## src/rtl/common.sv

```systemverilog
// Shared definitions for the multiply/divide unit: ALU op encoding, FSM states,
// iteration counts and small op-decode helpers.
package common;

  localparam int MULDIV_N64 = 64;
  localparam int MULDIV_N32 = 32;

  typedef enum logic [4:0] {
    ALU_ADD   = 5'd0,
    ALU_SUB   = 5'd1,
    ALU_SLL   = 5'd2,
    ALU_SLT   = 5'd3,
    ALU_SLTU  = 5'd4,
    ALU_XOR   = 5'd5,
    ALU_SRL   = 5'd6,
    ALU_SRA   = 5'd7,
    ALU_OR    = 5'd8,
    ALU_AND   = 5'd9,
    ALU_MUL   = 5'd16,
    ALU_MULW  = 5'd17,
    ALU_DIV   = 5'd18,
    ALU_DIVU  = 5'd19,
    ALU_REM   = 5'd20,
    ALU_REMU  = 5'd21,
    ALU_DIVW  = 5'd22,
    ALU_DIVUW = 5'd23,
    ALU_REMW  = 5'd24,
    ALU_REMUW = 5'd25
  } alu_op_e;

  typedef enum logic [1:0] {
    IDLE = 2'd0,
    CALC = 2'd1,
    DONE = 2'd2
  } muldiv_state_e;

  function automatic logic is_muldiv(input logic [4:0] op);
    return op inside {ALU_MUL, ALU_MULW, ALU_DIV, ALU_DIVU, ALU_REM, ALU_REMU,
                      ALU_DIVW, ALU_DIVUW, ALU_REMW, ALU_REMUW};
  endfunction

  function automatic logic is_mul(input logic [4:0] op);
    return op inside {ALU_MUL, ALU_MULW};
  endfunction

  function automatic logic is_word(input logic [4:0] op);
    return op inside {ALU_MULW, ALU_DIVW, ALU_DIVUW, ALU_REMW, ALU_REMUW};
  endfunction

  function automatic logic is_signed_div(input logic [4:0] op);
    return op inside {ALU_DIV, ALU_REM, ALU_DIVW, ALU_REMW};
  endfunction

  function automatic logic is_rem(input logic [4:0] op);
    return op inside {ALU_REM, ALU_REMU, ALU_REMW, ALU_REMUW};
  endfunction

endpackage

```

## src/rtl/muldiv_step.sv

```systemverilog
// One radix-2 iteration: shift-add for multiply, restoring shift-subtract
// for divide (acc = partial remainder, opb shifts dividend out / quotient in).
module muldiv_step #(
  parameter int XLEN = 64
) (
  input  logic            div_mode,
  input  logic [XLEN-1:0] acc,
  input  logic [XLEN-1:0] opa,
  input  logic [XLEN-1:0] opb,
  output logic [XLEN-1:0] acc_next,
  output logic [XLEN-1:0] opa_next,
  output logic [XLEN-1:0] opb_next
);

  logic [XLEN-1:0] addend;
  logic [XLEN:0]   shifted;
  logic [XLEN-1:0] diff;
  logic            ge;

  for (genvar gi = 0; gi < XLEN; gi++) begin : g_addend
    assign addend[gi] = opb[0] & opa[gi];
  end

  always_comb begin
    shifted  = {acc, opb[XLEN-1]};
    ge       = shifted >= {1'b0, opa};
    // When ge holds the true difference is below opa, so the low bits suffice.
    diff     = shifted[XLEN-1:0] - opa;
    acc_next = acc + addend;
    opa_next = opa << 1;
    opb_next = opb >> 1;
    if (div_mode) begin
      acc_next = ge ? diff : shifted[XLEN-1:0];
      opa_next = opa;
      opb_next = {opb[XLEN-2:0], ge};
    end
  end

endmodule

```

## src/rtl/muldiv_seq.sv

```systemverilog
// Sequential multiply/divide unit: one radix-2 step per cycle, magnitude
// iteration with sign fix-up on the final edge, single-cycle special cases.
module muldiv_seq
  import common::*;
#(
  parameter int XLEN = 64
) (
  input  logic            clk,
  input  logic            resetn,
  input  logic            in_valid,
  output logic            in_ready,
  input  logic [4:0]      op,
  input  logic [XLEN-1:0] a,
  input  logic [XLEN-1:0] b,
  input  logic            flush,
  output logic            out_valid,
  input  logic            out_ready,
  output logic [XLEN-1:0] result,
  output logic            busy
);

  muldiv_state_e   state_reg, state_next;
  logic [6:0]      cnt_reg;
  logic [4:0]      op_reg;
  logic [XLEN-1:0] acc_reg, opa_reg, opb_reg, result_reg;
  logic            neg_q_reg, neg_r_reg;

  logic            w_op, s_op, accept, finish, special, div_zero, div_ovf;
  logic            a_neg, b_neg, div_mode;
  logic [XLEN-1:0] a_ext, b_ext, a_mag, b_mag, min_val, dividend_res, sp_result;
  logic [XLEN-1:0] step_acc, step_opa, step_opb, q_fix, r_fix, fin;

  function automatic logic [XLEN-1:0] sext32(input logic [31:0] v);
    return {{(XLEN-32){v[31]}}, v};
  endfunction

  // Operand decode for the incoming operation.
  always_comb begin
    w_op  = is_word(op);
    s_op  = is_signed_div(op);
    a_ext = a;
    b_ext = b;
    if (w_op) begin
      a_ext = s_op ? sext32(a[31:0]) : {{(XLEN-32){1'b0}}, a[31:0]};
      b_ext = s_op ? sext32(b[31:0]) : {{(XLEN-32){1'b0}}, b[31:0]};
    end
    a_neg        = s_op & a_ext[XLEN-1];
    b_neg        = s_op & b_ext[XLEN-1];
    a_mag        = a_neg ? -a_ext : a_ext;
    b_mag        = b_neg ? -b_ext : b_ext;
    min_val      = w_op ? sext32(32'h8000_0000) : {1'b1, {(XLEN-1){1'b0}}};
    div_zero     = !is_mul(op) && (b_ext == '0);
    div_ovf      = s_op && (a_ext == min_val) && (b_ext == '1);
    special      = div_zero | div_ovf;
    dividend_res = w_op ? sext32(a[31:0]) : a;
    if (is_rem(op)) sp_result = div_zero ? dividend_res : '0;
    else            sp_result = div_zero ? '1 : dividend_res;
  end

  assign div_mode = !is_mul(op_reg);

  muldiv_step #(.XLEN(XLEN)) u_step (
    .div_mode (div_mode),
    .acc      (acc_reg),
    .opa      (opa_reg),
    .opb      (opb_reg),
    .acc_next (step_acc),
    .opa_next (step_opa),
    .opb_next (step_opb)
  );

  // Final-edge result: sign fix-up and W sign extension.
  always_comb begin
    q_fix = neg_q_reg ? -step_opb : step_opb;
    r_fix = neg_r_reg ? -step_acc : step_acc;
    if (is_mul(op_reg))      fin = step_acc;
    else if (is_rem(op_reg)) fin = r_fix;
    else                     fin = q_fix;
    if (is_word(op_reg)) fin = sext32(fin[31:0]);
  end

  always_comb begin
    state_next = state_reg;
    in_ready   = 1'b0;
    accept     = 1'b0;
    finish     = 1'b0;
    case (state_reg)
      IDLE: begin
        in_ready = resetn && !flush;
        accept   = in_valid && in_ready && is_muldiv(op);
        if (accept) state_next = special ? DONE : CALC;
      end
      CALC: begin
        if (flush) begin
          state_next = IDLE;
        end else if (cnt_reg == 7'd1) begin
          state_next = DONE;
          finish     = 1'b1;
        end
      end
      DONE: begin
        if (flush || out_ready) state_next = IDLE;
      end
      default: state_next = IDLE;
    endcase
  end

  always_ff @(posedge clk or negedge resetn) begin
    if (!resetn) state_reg <= IDLE;
    else         state_reg <= state_next;
  end

  always_ff @(posedge clk or negedge resetn) begin
    if (!resetn) begin
      cnt_reg    <= '0;
      op_reg     <= '0;
      acc_reg    <= '0;
      opa_reg    <= '0;
      opb_reg    <= '0;
      neg_q_reg  <= 1'b0;
      neg_r_reg  <= 1'b0;
      result_reg <= '0;
    end else if (accept) begin
      op_reg    <= op;
      neg_q_reg <= a_neg ^ b_neg;
      neg_r_reg <= a_neg;
      acc_reg   <= '0;
      if (special) begin
        cnt_reg    <= '0;
        result_reg <= sp_result;
      end else begin
        cnt_reg <= w_op ? 7'(MULDIV_N32) : 7'(MULDIV_N64);
        if (is_mul(op)) begin
          opa_reg <= a_ext;
          opb_reg <= b_ext;
        end else begin
          // W dividends start in the upper half so bits leave MSB-first.
          opa_reg <= b_mag;
          opb_reg <= w_op ? (a_mag << 32) : a_mag;
        end
      end
    end else if (state_reg == CALC) begin
      if (flush) begin
        cnt_reg <= '0;
      end else begin
        cnt_reg <= cnt_reg - 7'd1;
        acc_reg <= step_acc;
        opa_reg <= step_opa;
        opb_reg <= step_opb;
        if (finish) result_reg <= fin;
      end
    end
  end

  assign out_valid = (state_reg == DONE) && !flush;
  assign busy      = (state_reg != IDLE);
  assign result    = result_reg;

endmodule

```

## config.mk

```make
export PLATFORM = ihp-sg13g2
export DESIGN_NAME = muldiv_seq
export DESIGN_NICKNAME = d
export VERILOG_FILES = /design/src/rtl/common.sv /design/src/rtl/muldiv_step.sv /design/src/rtl/muldiv_seq.sv
export SDC_FILE = /design/constraint.sdc
export NUM_CORES = 2
export LEC_CHECK = 0
export ABC_AREA = 1
export BUFFER_PORTS_ARGS = -buffer_cell sg13g2_buf_2
export CORE_ASPECT_RATIO = 1.25
export CORE_UTILIZATION = 40
export DETAILED_ROUTE_END_ITERATION = 8
export SYNTH_ARGS = -nofsm -noshare
export SYNTH_HDL_FRONTEND = slang
export SYNTH_SLANG_ARGS = --single-unit
export TNS_END_PERCENT = 30
```

## constraint.sdc

```tcl
create_clock -name clk -period 5.1 [get_ports clk]
set_input_delay 0.51 -clock clk [delete_from_list [all_inputs] [get_ports clk]]
set_output_delay 0.51 -clock clk [all_outputs]
set_load 0.02 [all_outputs]
```

## ihp-sg13g2_excerpts/config.mk

```make
# Excerpt of ihp-sg13g2/config.mk
# A value set with ?= is a default, which the design's own settings replace.
export DONT_USE_CELLS += \
sg13g2_lgcp_1 \
sg13g2_sighold \
sg13g2_slgcp_1 \
sg13g2_dfrbp_2
export MIN_ROUTING_LAYER    ?= Metal2
export MAX_ROUTING_LAYER    ?= Metal5
```

## ihp-sg13g2_excerpts/tech.lef

```lef
# Excerpt of ihp-sg13g2/lef/sg13g2_tech.lef
LAYER Metal2
  TYPE ROUTING ;
  DIRECTION VERTICAL ;
  PITCH 0.48 ;
  WIDTH 0.20 ;
END Metal2
LAYER Metal3
  TYPE ROUTING ;
  DIRECTION HORIZONTAL ;
  PITCH 0.42 ;
  WIDTH 0.20 ;
END Metal3
LAYER Metal4
  TYPE ROUTING ;
  DIRECTION VERTICAL ;
  PITCH 0.48 ;
  WIDTH 0.20 ;
END Metal4
LAYER Metal5
  TYPE ROUTING ;
  DIRECTION HORIZONTAL ;
  PITCH 0.42 ;
  WIDTH 0.20 ;
END Metal5
# Excerpt of ihp-sg13g2/lef/sg13g2_stdcell.lef
SITE CoreSite
  CLASS CORE ;
  SIZE 0.48 BY 3.78 ;
END CoreSite
```

## ihp-sg13g2_excerpts/setRC.tcl

```tcl
# Excerpt of ihp-sg13g2/setRC.tcl
# kohm/um and pF/um, for estimates until the routed wires are extracted.
set_layer_rc -layer Metal2 -resistance 2.53519E-03 -capacitance 1.69121E-04
set_layer_rc -layer Metal3 -resistance 1.54329E-03 -capacitance 1.82832E-04
set_layer_rc -layer Metal4 -resistance 6.31424E-04 -capacitance 1.66454E-04
set_layer_rc -layer Metal5 -resistance 6.84051E-04 -capacitance 8.57431E-05
set_wire_rc -signal -resistance 2.07259E-03 -capacitance 1.73072E-04
set_wire_rc -clock -resistance 2.48603E-03 -capacitance 1.44812E-04
```

## ihp-sg13g2_excerpts/cells.lib

```liberty
/* Parts of the Liberty data used for synthesis and timing (excerpt, values as in the source). It
   holds, for a selection of cell families, the type with the most instances after synthesis. It
   also covers part of the worst setup path after layout. Delay tables are given for some arcs of
   that path, cut to the rows and columns near its slews and loads. Further tables are examples,
   with their first few index points only. Other cells, attributes and tables are omitted. */
/* ihp-sg13g2/lib/sg13g2_stdcell_typ_1p20V_25C.lib */
library (sg13g2_stdcell_typ_1p20V_25C) {
  delay_model : table_lookup;
  capacitive_load_unit (1,pf);
  leakage_power_unit : "1pW";
  time_unit : "1ns";
  voltage_unit : "1V";
  input_threshold_pct_fall : 50;
  input_threshold_pct_rise : 50;
  nom_temperature : 25;
  nom_voltage : 1.2;
  output_threshold_pct_fall : 50;
  output_threshold_pct_rise : 50;
  slew_lower_threshold_pct_fall : 20;
  slew_lower_threshold_pct_rise : 20;
  slew_upper_threshold_pct_fall : 80;
  slew_upper_threshold_pct_rise : 80;
  operating_conditions (sg13g2_stdcell_typ_1p20V_25C) {
    process : 1;
    temperature : 25;
    voltage : 1.2;
  }
  power_lut_template (POWER_7x7ds1) {
    variable_1 : input_transition_time;
    variable_2 : total_output_net_capacitance;
  }
  lu_table_template (TIMING_DELAY_7x7ds1) {
    variable_1 : input_net_transition;
    variable_2 : total_output_net_capacitance;
  }
  cell (sg13g2_a21oi_1) {
    area : 9.072;
    cell_leakage_power : 114.477;
    pin (Y) {
      direction : "output";
      function : "!((A1*A2)+B1)";
      timing () {
        related_pin : "A2";
        timing_sense : negative_unate;
        timing_type : combinational;
        cell_fall (TIMING_DELAY_7x7ds1) {
          index_1 ("0.0186, 0.0966");
          index_2 ("0.001, 0.0234");
          values ( \
            "0.0437264, 0.138243", \
            "0.0725252, 0.175583" \
          );
        }
      }
      internal_power () {
        related_pin : "B1";
        rise_power (POWER_7x7ds1) {
          index_1 ("0.0186, 0.0966, 0.174");
          index_2 ("0.001, 0.0234");
          values ( \
            "0.00220478, 0.00264468", \
            "0.00214634, 0.00240001", \
            "0.00229774, 0.00232475" \
          );
        }
      }
    }
    pin (A1) {
      direction : "input";
      capacitance : 0.00301392;
      rise_capacitance : 0.00298592;
      fall_capacitance : 0.00304192;
    }
    pin (A2) {
      direction : "input";
      capacitance : 0.00304949;
      rise_capacitance : 0.00309582;
      fall_capacitance : 0.00300316;
    }
    pin (B1) {
      direction : "input";
      capacitance : 0.00287829;
      rise_capacitance : 0.0029488;
      fall_capacitance : 0.00280779;
    }
  }
  cell (sg13g2_buf_1) {
    area : 7.2576;
    pin (X) {
      direction : "output";
      function : "A";
      timing () {
        related_pin : "A";
        timing_sense : positive_unate;
        timing_type : combinational;
        cell_fall (TIMING_DELAY_7x7ds1) {
          index_1 ("0.0186, 0.0966");
          index_2 ("0.001, 0.0234");
          values ( \
            "0.0526983, 0.107891", \
            "0.0854813, 0.142136" \
          );
        }
      }
    }
    pin (A) {
      direction : "input";
      capacitance : 0.00226339;
      rise_capacitance : 0.00229273;
      fall_capacitance : 0.00223405;
    }
  }
  cell (sg13g2_inv_1) {
    area : 5.4432;
    cell_leakage_power : 63.0032;
    pin (Y) {
      direction : "output";
      function : "!(A)";
    }
    pin (A) {
      direction : "input";
      capacitance : 0.00286745;
      rise_capacitance : 0.0029192;
      fall_capacitance : 0.00281571;
    }
  }
  cell (sg13g2_nand2_1) {
    area : 7.2576;
    cell_leakage_power : 81.2456;
    pin (Y) {
      direction : "output";
      function : "!(A*B)";
    }
    pin (A) {
      direction : "input";
      capacitance : 0.00288593;
      rise_capacitance : 0.00292764;
      fall_capacitance : 0.00284422;
    }
    pin (B) {
      direction : "input";
      capacitance : 0.00297812;
      rise_capacitance : 0.00309603;
      fall_capacitance : 0.0028602;
    }
  }
  cell (sg13g2_nand2_2) {
    area : 10.8864;
    pin (Y) {
      direction : "output";
      function : "!(A*B)";
      timing () {
        related_pin : "A";
        timing_sense : negative_unate;
        timing_type : combinational;
        cell_rise (TIMING_DELAY_7x7ds1) {
          index_1 ("0.0186, 0.0966");
          index_2 ("0.001, 0.0468, 0.078");
          values ( \
            "0.0204448, 0.0866931, 0.130066", \
            "0.0389719, 0.129352, 0.17423" \
          );
        }
      }
      timing () {
        related_pin : "B";
        timing_sense : negative_unate;
        timing_type : combinational;
        cell_fall (TIMING_DELAY_7x7ds1) {
          index_1 ("0.0966, 0.174, 0.3294");
          index_2 ("0.001, 0.0468");
          values ( \
            "0.0573555, 0.170153", \
            "0.0707263, 0.201703", \
            "0.0874377, 0.253501" \
          );
        }
      }
    }
    pin (A) {
      direction : "input";
      capacitance : 0.00559162;
      rise_capacitance : 0.00568422;
      fall_capacitance : 0.00549903;
    }
    pin (B) {
      direction : "input";
      capacitance : 0.00571313;
      rise_capacitance : 0.00595231;
      fall_capacitance : 0.00547395;
    }
  }
  cell (sg13g2_nor2_1) {
    area : 7.2576;
    cell_leakage_power : 82.9235;
    pin (Y) {
      direction : "output";
      function : "!(A+B)";
    }
    pin (A) {
      direction : "input";
      capacitance : 0.00304068;
      rise_capacitance : 0.00301218;
      fall_capacitance : 0.00306918;
    }
    pin (B) {
      direction : "input";
      capacitance : 0.00291906;
      rise_capacitance : 0.00299277;
      fall_capacitance : 0.00284534;
    }
  }
  cell (sg13g2_nor2_2) {
    area : 10.8864;
    pin (Y) {
      direction : "output";
      function : "!(A+B)";
      timing () {
        related_pin : "A";
        timing_sense : negative_unate;
        timing_type : combinational;
        cell_rise (TIMING_DELAY_7x7ds1) {
          index_1 ("0.0186, 0.0966, 0.174");
          index_2 ("0.001, 0.0234, 0.039, 0.0648");
          values ( \
            "0.0393946, 0.106203, 0.15156, 0.226241", \
            "0.0627281, 0.136898, 0.183051, 0.258155", \
            "0.0745904, 0.16073, 0.209575, 0.286174" \
          );
        }
      }
    }
    pin (A) {
      direction : "input";
      capacitance : 0.00580332;
      rise_capacitance : 0.0057576;
      fall_capacitance : 0.00584904;
    }
    pin (B) {
      direction : "input";
      capacitance : 0.00560432;
      rise_capacitance : 0.00575112;
      fall_capacitance : 0.00545751;
    }
  }
  cell (sg13g2_o21ai_1) {
    area : 9.072;
    cell_leakage_power : 126.64;
    pin (Y) {
      direction : "output";
      function : "!((A1+A2)*B1)";
    }
    pin (A1) {
      direction : "input";
      capacitance : 0.00337155;
      rise_capacitance : 0.00346418;
      fall_capacitance : 0.00327892;
    }
    pin (A2) {
      direction : "input";
      capacitance : 0.0033406;
      rise_capacitance : 0.00352754;
      fall_capacitance : 0.00315366;
    }
    pin (B1) {
      direction : "input";
      capacitance : 0.00320963;
      rise_capacitance : 0.00329962;
      fall_capacitance : 0.00311964;
    }
  }
}
```

The excerpt's cells in the synthesized netlist
{"cell_type": "nand2_1", "n": 897, "total_area_um2": 6510.1}
{"cell_type": "inv_1", "n": 754, "total_area_um2": 4104.2}
{"cell_type": "a21oi_1", "n": 730, "total_area_um2": 6622.6}
{"cell_type": "nor2_1", "n": 633, "total_area_um2": 4594.1}
{"cell_type": "o21ai_1", "n": 632, "total_area_um2": 5733.5}
{"cell_type": "buf_1", "n": 340, "total_area_um2": 2467.6}
{"cell_type": "nand2_2", "n": 24, "total_area_um2": 261.3}
{"cell_type": "nor2_2", "n": 19, "total_area_um2": 206.8}
{"cell_type": "types not in the excerpt (30)", "n": 1506, "total_area_um2": 26990.3}
{"cell_type": "all cells", "n": 5535, "total_area_um2": 57490.4}

Worst setup path after layout, arc by arc
Extracted parasitics: loads include the wires, and delays are computed at the effective capacitance, not at the whole load.
{"block": "layout_path_start", "kind": "input to register", "input_arrival_ns": 0.5100}
{"cell_type": "buf_16", "arc": "A -> X", "edge_in_out": "fall -> fall", "input_wire_delay_ns": 0.0004, "input_slew_ns": 0.0009, "output_load_pF": 0.0191, "cell_delay_ns": 0.0579, "t_out_ns": 0.5683}
{"cell_type": "nor2_2", "arc": "A -> Y", "edge_in_out": "fall -> rise", "input_wire_delay_ns": 0.0006, "input_slew_ns": 0.0189, "output_load_pF": 0.0130, "cell_delay_ns": 0.0754, "t_out_ns": 0.6442}
{"cell_type": "nand3_1", "arc": "B -> Y", "edge_in_out": "rise -> fall", "input_wire_delay_ns": 0.0002, "input_slew_ns": 0.0689, "output_load_pF": 0.0064, "cell_delay_ns": 0.1039, "t_out_ns": 0.7484}
{"cell_type": "buf_4", "arc": "A -> X", "edge_in_out": "fall -> fall", "input_wire_delay_ns": 0.0001, "input_slew_ns": 0.0783, "output_load_pF": 0.0146, "cell_delay_ns": 0.1006, "t_out_ns": 0.8490}
{"cell_type": "nor2_2", "arc": "A -> Y", "edge_in_out": "fall -> rise", "input_wire_delay_ns": 0.0002, "input_slew_ns": 0.0276, "output_load_pF": 0.0107, "cell_delay_ns": 0.0713, "t_out_ns": 0.9205}
{"cell_type": "nand2_2", "arc": "A -> Y", "edge_in_out": "rise -> fall", "input_wire_delay_ns": 0.0001, "input_slew_ns": 0.0653, "output_load_pF": 0.0114, "cell_delay_ns": 0.0659, "t_out_ns": 0.9865}
{"cell_type": "nor2_2", "arc": "A -> Y", "edge_in_out": "fall -> rise", "input_wire_delay_ns": 0.0001, "input_slew_ns": 0.0516, "output_load_pF": 0.0078, "cell_delay_ns": 0.0705, "t_out_ns": 1.0571}
{"cell_type": "nand3_1", "arc": "A -> Y", "edge_in_out": "rise -> fall", "input_wire_delay_ns": 0.0000, "input_slew_ns": 0.0539, "output_load_pF": 0.0180, "cell_delay_ns": 0.1625, "t_out_ns": 1.2196}
{"cell_type": "nor2_2", "arc": "A -> Y", "edge_in_out": "fall -> rise", "input_wire_delay_ns": 0.0003, "input_slew_ns": 0.1687, "output_load_pF": 0.0161, "cell_delay_ns": 0.1311, "t_out_ns": 1.3510}
{"cell_type": "nand2_2", "arc": "A -> Y", "edge_in_out": "rise -> fall", "input_wire_delay_ns": 0.0004, "input_slew_ns": 0.0958, "output_load_pF": 0.0096, "cell_delay_ns": 0.0710, "t_out_ns": 1.4224}
{"cell_type": "nor2_2", "arc": "A -> Y", "edge_in_out": "fall -> rise", "input_wire_delay_ns": 0.0001, "input_slew_ns": 0.0518, "output_load_pF": 0.0095, "cell_delay_ns": 0.0757, "t_out_ns": 1.4982}
{"cell_type": "nand2_2", "arc": "A -> Y", "edge_in_out": "rise -> fall", "input_wire_delay_ns": 0.0000, "input_slew_ns": 0.0609, "output_load_pF": 0.0101, "cell_delay_ns": 0.0613, "t_out_ns": 1.5596}
{"cell_type": "[... 32 more ...]"}
{"cell_type": "nand2_2", "arc": "A -> Y", "edge_in_out": "rise -> fall", "input_wire_delay_ns": 0.0002, "input_slew_ns": 0.0849, "output_load_pF": 0.0160, "cell_delay_ns": 0.0843, "t_out_ns": 4.4226}
{"cell_type": "nor2_2", "arc": "A -> Y", "edge_in_out": "fall -> rise", "input_wire_delay_ns": 0.0001, "input_slew_ns": 0.0681, "output_load_pF": 0.0239, "cell_delay_ns": 0.1268, "t_out_ns": 4.5496}
{"cell_type": "nand2_2", "arc": "A -> Y", "edge_in_out": "rise -> fall", "input_wire_delay_ns": 0.0007, "input_slew_ns": 0.1202, "output_load_pF": 0.0127, "cell_delay_ns": 0.0851, "t_out_ns": 4.6354}
{"cell_type": "nand2_2", "arc": "A -> Y", "edge_in_out": "fall -> rise", "input_wire_delay_ns": 0.0002, "input_slew_ns": 0.0662, "output_load_pF": 0.0134, "cell_delay_ns": 0.0537, "t_out_ns": 4.6892}
{"cell_type": "nand2_2", "arc": "A -> Y", "edge_in_out": "rise -> fall", "input_wire_delay_ns": 0.0002, "input_slew_ns": 0.0507, "output_load_pF": 0.0092, "cell_delay_ns": 0.0558, "t_out_ns": 4.7452}
{"cell_type": "buf_1", "arc": "A -> X", "edge_in_out": "fall -> fall", "input_wire_delay_ns": 0.0000, "input_slew_ns": 0.0736, "output_load_pF": 0.0198, "cell_delay_ns": 0.1227, "t_out_ns": 4.8679}
{"cell_type": "nand2_2", "arc": "A -> Y", "edge_in_out": "fall -> rise", "input_wire_delay_ns": 0.0005, "input_slew_ns": 0.0702, "output_load_pF": 0.0349, "cell_delay_ns": 0.0933, "t_out_ns": 4.9617}
{"cell_type": "nand2_2", "arc": "B -> Y", "edge_in_out": "rise -> fall", "input_wire_delay_ns": 0.0006, "input_slew_ns": 0.1141, "output_load_pF": 0.0109, "cell_delay_ns": 0.0855, "t_out_ns": 5.0477}
{"cell_type": "buf_4", "arc": "A -> X", "edge_in_out": "fall -> fall", "input_wire_delay_ns": 0.0002, "input_slew_ns": 0.0557, "output_load_pF": 0.0445, "cell_delay_ns": 0.1101, "t_out_ns": 5.1580}
{"cell_type": "buf_1", "arc": "A -> X", "edge_in_out": "fall -> fall", "input_wire_delay_ns": 0.0009, "input_slew_ns": 0.0482, "output_load_pF": 0.0090, "cell_delay_ns": 0.0850, "t_out_ns": 5.2439}
{"cell_type": "nor2_1", "arc": "B -> Y", "edge_in_out": "fall -> rise", "input_wire_delay_ns": 0.0001, "input_slew_ns": 0.0374, "output_load_pF": 0.0062, "cell_delay_ns": 0.0726, "t_out_ns": 5.3166}
{"cell_type": "a21oi_1", "arc": "A2 -> Y", "edge_in_out": "rise -> fall", "input_wire_delay_ns": 0.0001, "input_slew_ns": 0.0719, "output_load_pF": 0.0020, "cell_delay_ns": 0.0681, "t_out_ns": 5.3848}
{"block": "layout_path_end", "arrival_time_ns": 5.3848, "t_required_ns": 5.2565, "slack_ns": -0.1283}

==> results.py <==
metrics = {
    "timing": {
        "max_freq_mhz": 191,
        "layout_min_cycle_time_ns": 5.23,
        "hold_viol": 0,
        "setup_slack_ns": -0.128,
        "relSlewSlack_pct": 77.1,
        "finalCritPeriodShare_pct": 103,
        "worstMarginPinSlew_ns": 0.573,
        "finalSetupViolCount": 174,
        "fanout_violations": 0,
        "drv_slew": 0,
        "skew_ns": 0.0122,
        "whs_ns": 0.294,
        "rsz0062_at_grt": "true",
    },
    "die": {
        "start_util_pct": 40.5,
        "die_x_um": 374,
        "core_area_mm2": 0.142,
        "n_tap_cell": 0,
        "num_io_pins": 205,
        "fp-row-count": 111,
        "design.die.area_mm2": 0.172,
        "dieHeight_um": 459,
    },
    "setup_path": {
        "cp_max_fo": 8,
        "crit_type": "in2reg",
        "endpoint_kind": "register",
        "crit_slowest_cell": "nand3_1",
        "critPathArrivalTime_ns": 5.38,
        "critPathLaunchType": "primary input",
        "worst-path-buf-inv": 6,
        "cp.required_ns": 5.26,
        "cp_common_cell": "nand2_2",
        "slowest_delay_ns": 0.16,
        "crit_family": "simple AND/OR/NAND/NOR gates",
    },
    "global_route": {
        "grt_max_degree": 9,
        "grt_pass1_vias": 38300,
        "grt_pass1_wl_mm": 284,
        "antenna_found_initial": 0,
        "grt-ovfl-total": 0,
        "grt_usage_pct": 14.4,
    },
    "drt": {
        "wl_per_cell_um": 30.9,
        "routed_wl_mm": 198,
        "wl_metal2_mm": 92.6,
        "dr.pass1.iters": 5,
        "wl_metal4_mm": 26.6,
        "drcViolationCount": 0,
        "ant_nets": 0,
        "drt-initial-drc-count": 4255,
        "via_per_inst": 6.70,
        "wl_metal3_mm": 77.8,
        "vias": 43000,
    },
    "logic_synthesis": {
        "synth_top_area_share_pct": 23.2,
        "synthTopCellsByArea": "dfrbpq_1 (23%), a21oi_1 (12%), nand2_1 (11%)",
        "syn_avg_cell_area_um2": 10.4,
        "synth_xor_area_share_pct": 3.61,
        "synth_nets": 5673,
        "ys_types": 38,
        "synthFlopType": "dfrbpq_1",
        "yosys-top-cells-count": "nand2_1 (897), inv_1 (754), a21oi_1 (730), nor2_1 (633), o21ai_1 (632)",
        "synth_comb_area_leader": "simple AND/OR/NAND/NOR gates",
        "yosysMostFrequentCell": "nand2_1",
        "yosysWarnings": 1,
        "ys_seq_elements": 272,
        "synth_mux_area_share_pct": 0.0316,
        "synth-simple-area-share_pct": 33.7,
        "synth_area_mm2": 0.0575,
        "synth_seq_area_share_pct": 23.2,
        "synth_top_area_cell": "dfrbpq_1",
        "synth_cells": 5535,
        "synth_compound_area_share_pct": 25.9,
    },
    "pwr": {
        "p_sw_share_pct": 45.3,
        "ir_drop_uv": 9820,
        "p_leak_nw": 4900,
        "p_seq_share_pct": 26.3,
        "p_per_area_mw_per_mm2": 232,
        "clkPwrFrac_pct": 13.7,
        "p_sw_w": 0.00715,
        "fin_total_pwr_w": 0.0158,
        "p_int_w": 0.00862,
        "combPwrFrac_pct": 60.0,
    },
    "placement": {
        "place_area_mm2": 0.0640,
        "pre_cts_ws_ns": -0.522,
        "dp_hpwl_mm": 169,
        "gp_congestion": 0.614,
        "port_buffers": 204,
    },
    "cts": {
        "cts_root_buf": "buf_16",
        "cts_buffer_depth": 3,
        "cts_htree_levels": 3,
        "path_clk_slew_ns": 0.03,
        "postCtsHoldBufs": 0,
        "clkSinkCount": 272,
        "cts_tree": "done",
        "clock_latency_ns": 0.29,
        "cts_made_buffers": 43,
    },
    "cells_and_area": {
        "nNetsFinal": 6549,
        "num_antenna_cells": 0,
        "final_cell_area_mm2": 0.0679,
        "areaGrowthSynthToFinish_pct": 18.1,
        "drive_above_1_share_pct": 9.17,
    },
    "status": {
        "status": "finished, violations left",
        "violations": "setup timing",
    },
    "flow_run": {
        "maxCapViolCount": 0,
    },
    "min_path": {
        "hp-class": "reg2reg",
    },
}
==> placed cells by master (no fill, tap or decap), drive strengths merged <==
master and count:
or3 1, a21o 27, mux2 1, or2 2, nor2b 79, nor3 163, nand4 26, and3 5
nand2b 105, and2 40, xnor2 120, nor4 24, a221oi 59, inv 762, nand3b 81, a21oi 735
dfrbpq 272, or4 1, o21ai 632, buf 1290, nand2 921, nor2 652, a22oi 114, nand3 280
xor2 23
==> through the flow <==
step / setup TNS (ns) / std cells / util [%]
6_report: -10.67 / 6415 / 47.8
5_1_grt: -76.72 / 6415 / 47.8
4_1_cts: 0 / 6375 / 46.7
3_5_place_dp: -41.19 / 6323 / 45.1
3_3_place_gp: -24.44 / 6321 / 45.1
2_1_floorplan: -0.612 / 5535 / -
==> metal layers <==
layer	up-vias	share of wire [%]	GRT usage, %
Metal1	20100	-	-
Metal2	20000	47	36.1
Metal3	2803	39	20.6
Metal4	86	13	2.37
Metal5	-	0.58	0.146
==> final timing paths <==
check | startpoint | end | slack, ns | cells past startpoint
max | b[0] | result[57] | -0.13 | 56
min | result[36] | result[36] | 0.29 | 2
max reg2reg | acc_reg[0] | result[49] | 0.13 | 59
min reg2reg | result[36] | result[36] | 0.29 | 2
max in group asynchronous | resetn | acc_reg[46] | 2.55 | 9
min in group asynchronous | resetn | result[4] | 0.69 | 2
==> worst reg2reg max path: cells and delay by family, from the launching register on <==
kind	cells	stage delay, ns
DFF	1	0.16
buffers and inverters	12	1.21
and+or+nand+nor	43	3.06
AOI/OAI and AO/OA	4	0.42
==> what timing repair did <==
action / CTS / global route
endpoints found under the setup margin: 45 / 197
setup buffers: 3 / 43
resized for setup: 26 / 168
pin swaps: 1 / 34
==> power by group through the flow <==
stage	clock [W]	sequential, W	combinational, W
5_1_grt	0.00223	0.00420	0.0104
3_3_place_gp	0	0.00414	0.00902
3_5_place_dp	0	0.00415	0.00910
2_1_floorplan	0	0.00400	0.00566
4_1_cts	0.00214	0.00413	0.00921
6_report	0.00216	0.00415	0.00946
==> cell type report <==
type	count	area [um^2]
clock buffer	49	2220
fill	9122	74100
inverter	762	4210
multi-input combinational	4091	36700
sequential	272	13300
timing repair buffer	1241	11500
==> kinds of logic after synthesis <==
group / count (synthesis)
AO/OA/AOI/OAI: 1567
XOR/XNOR: 143
AND/OR/NAND/NOR: 2380
multiplexers: 1
buffers and inverters: 1172
flip-flops: 272
Note: power is estimated with default switching activity, not from simulation.
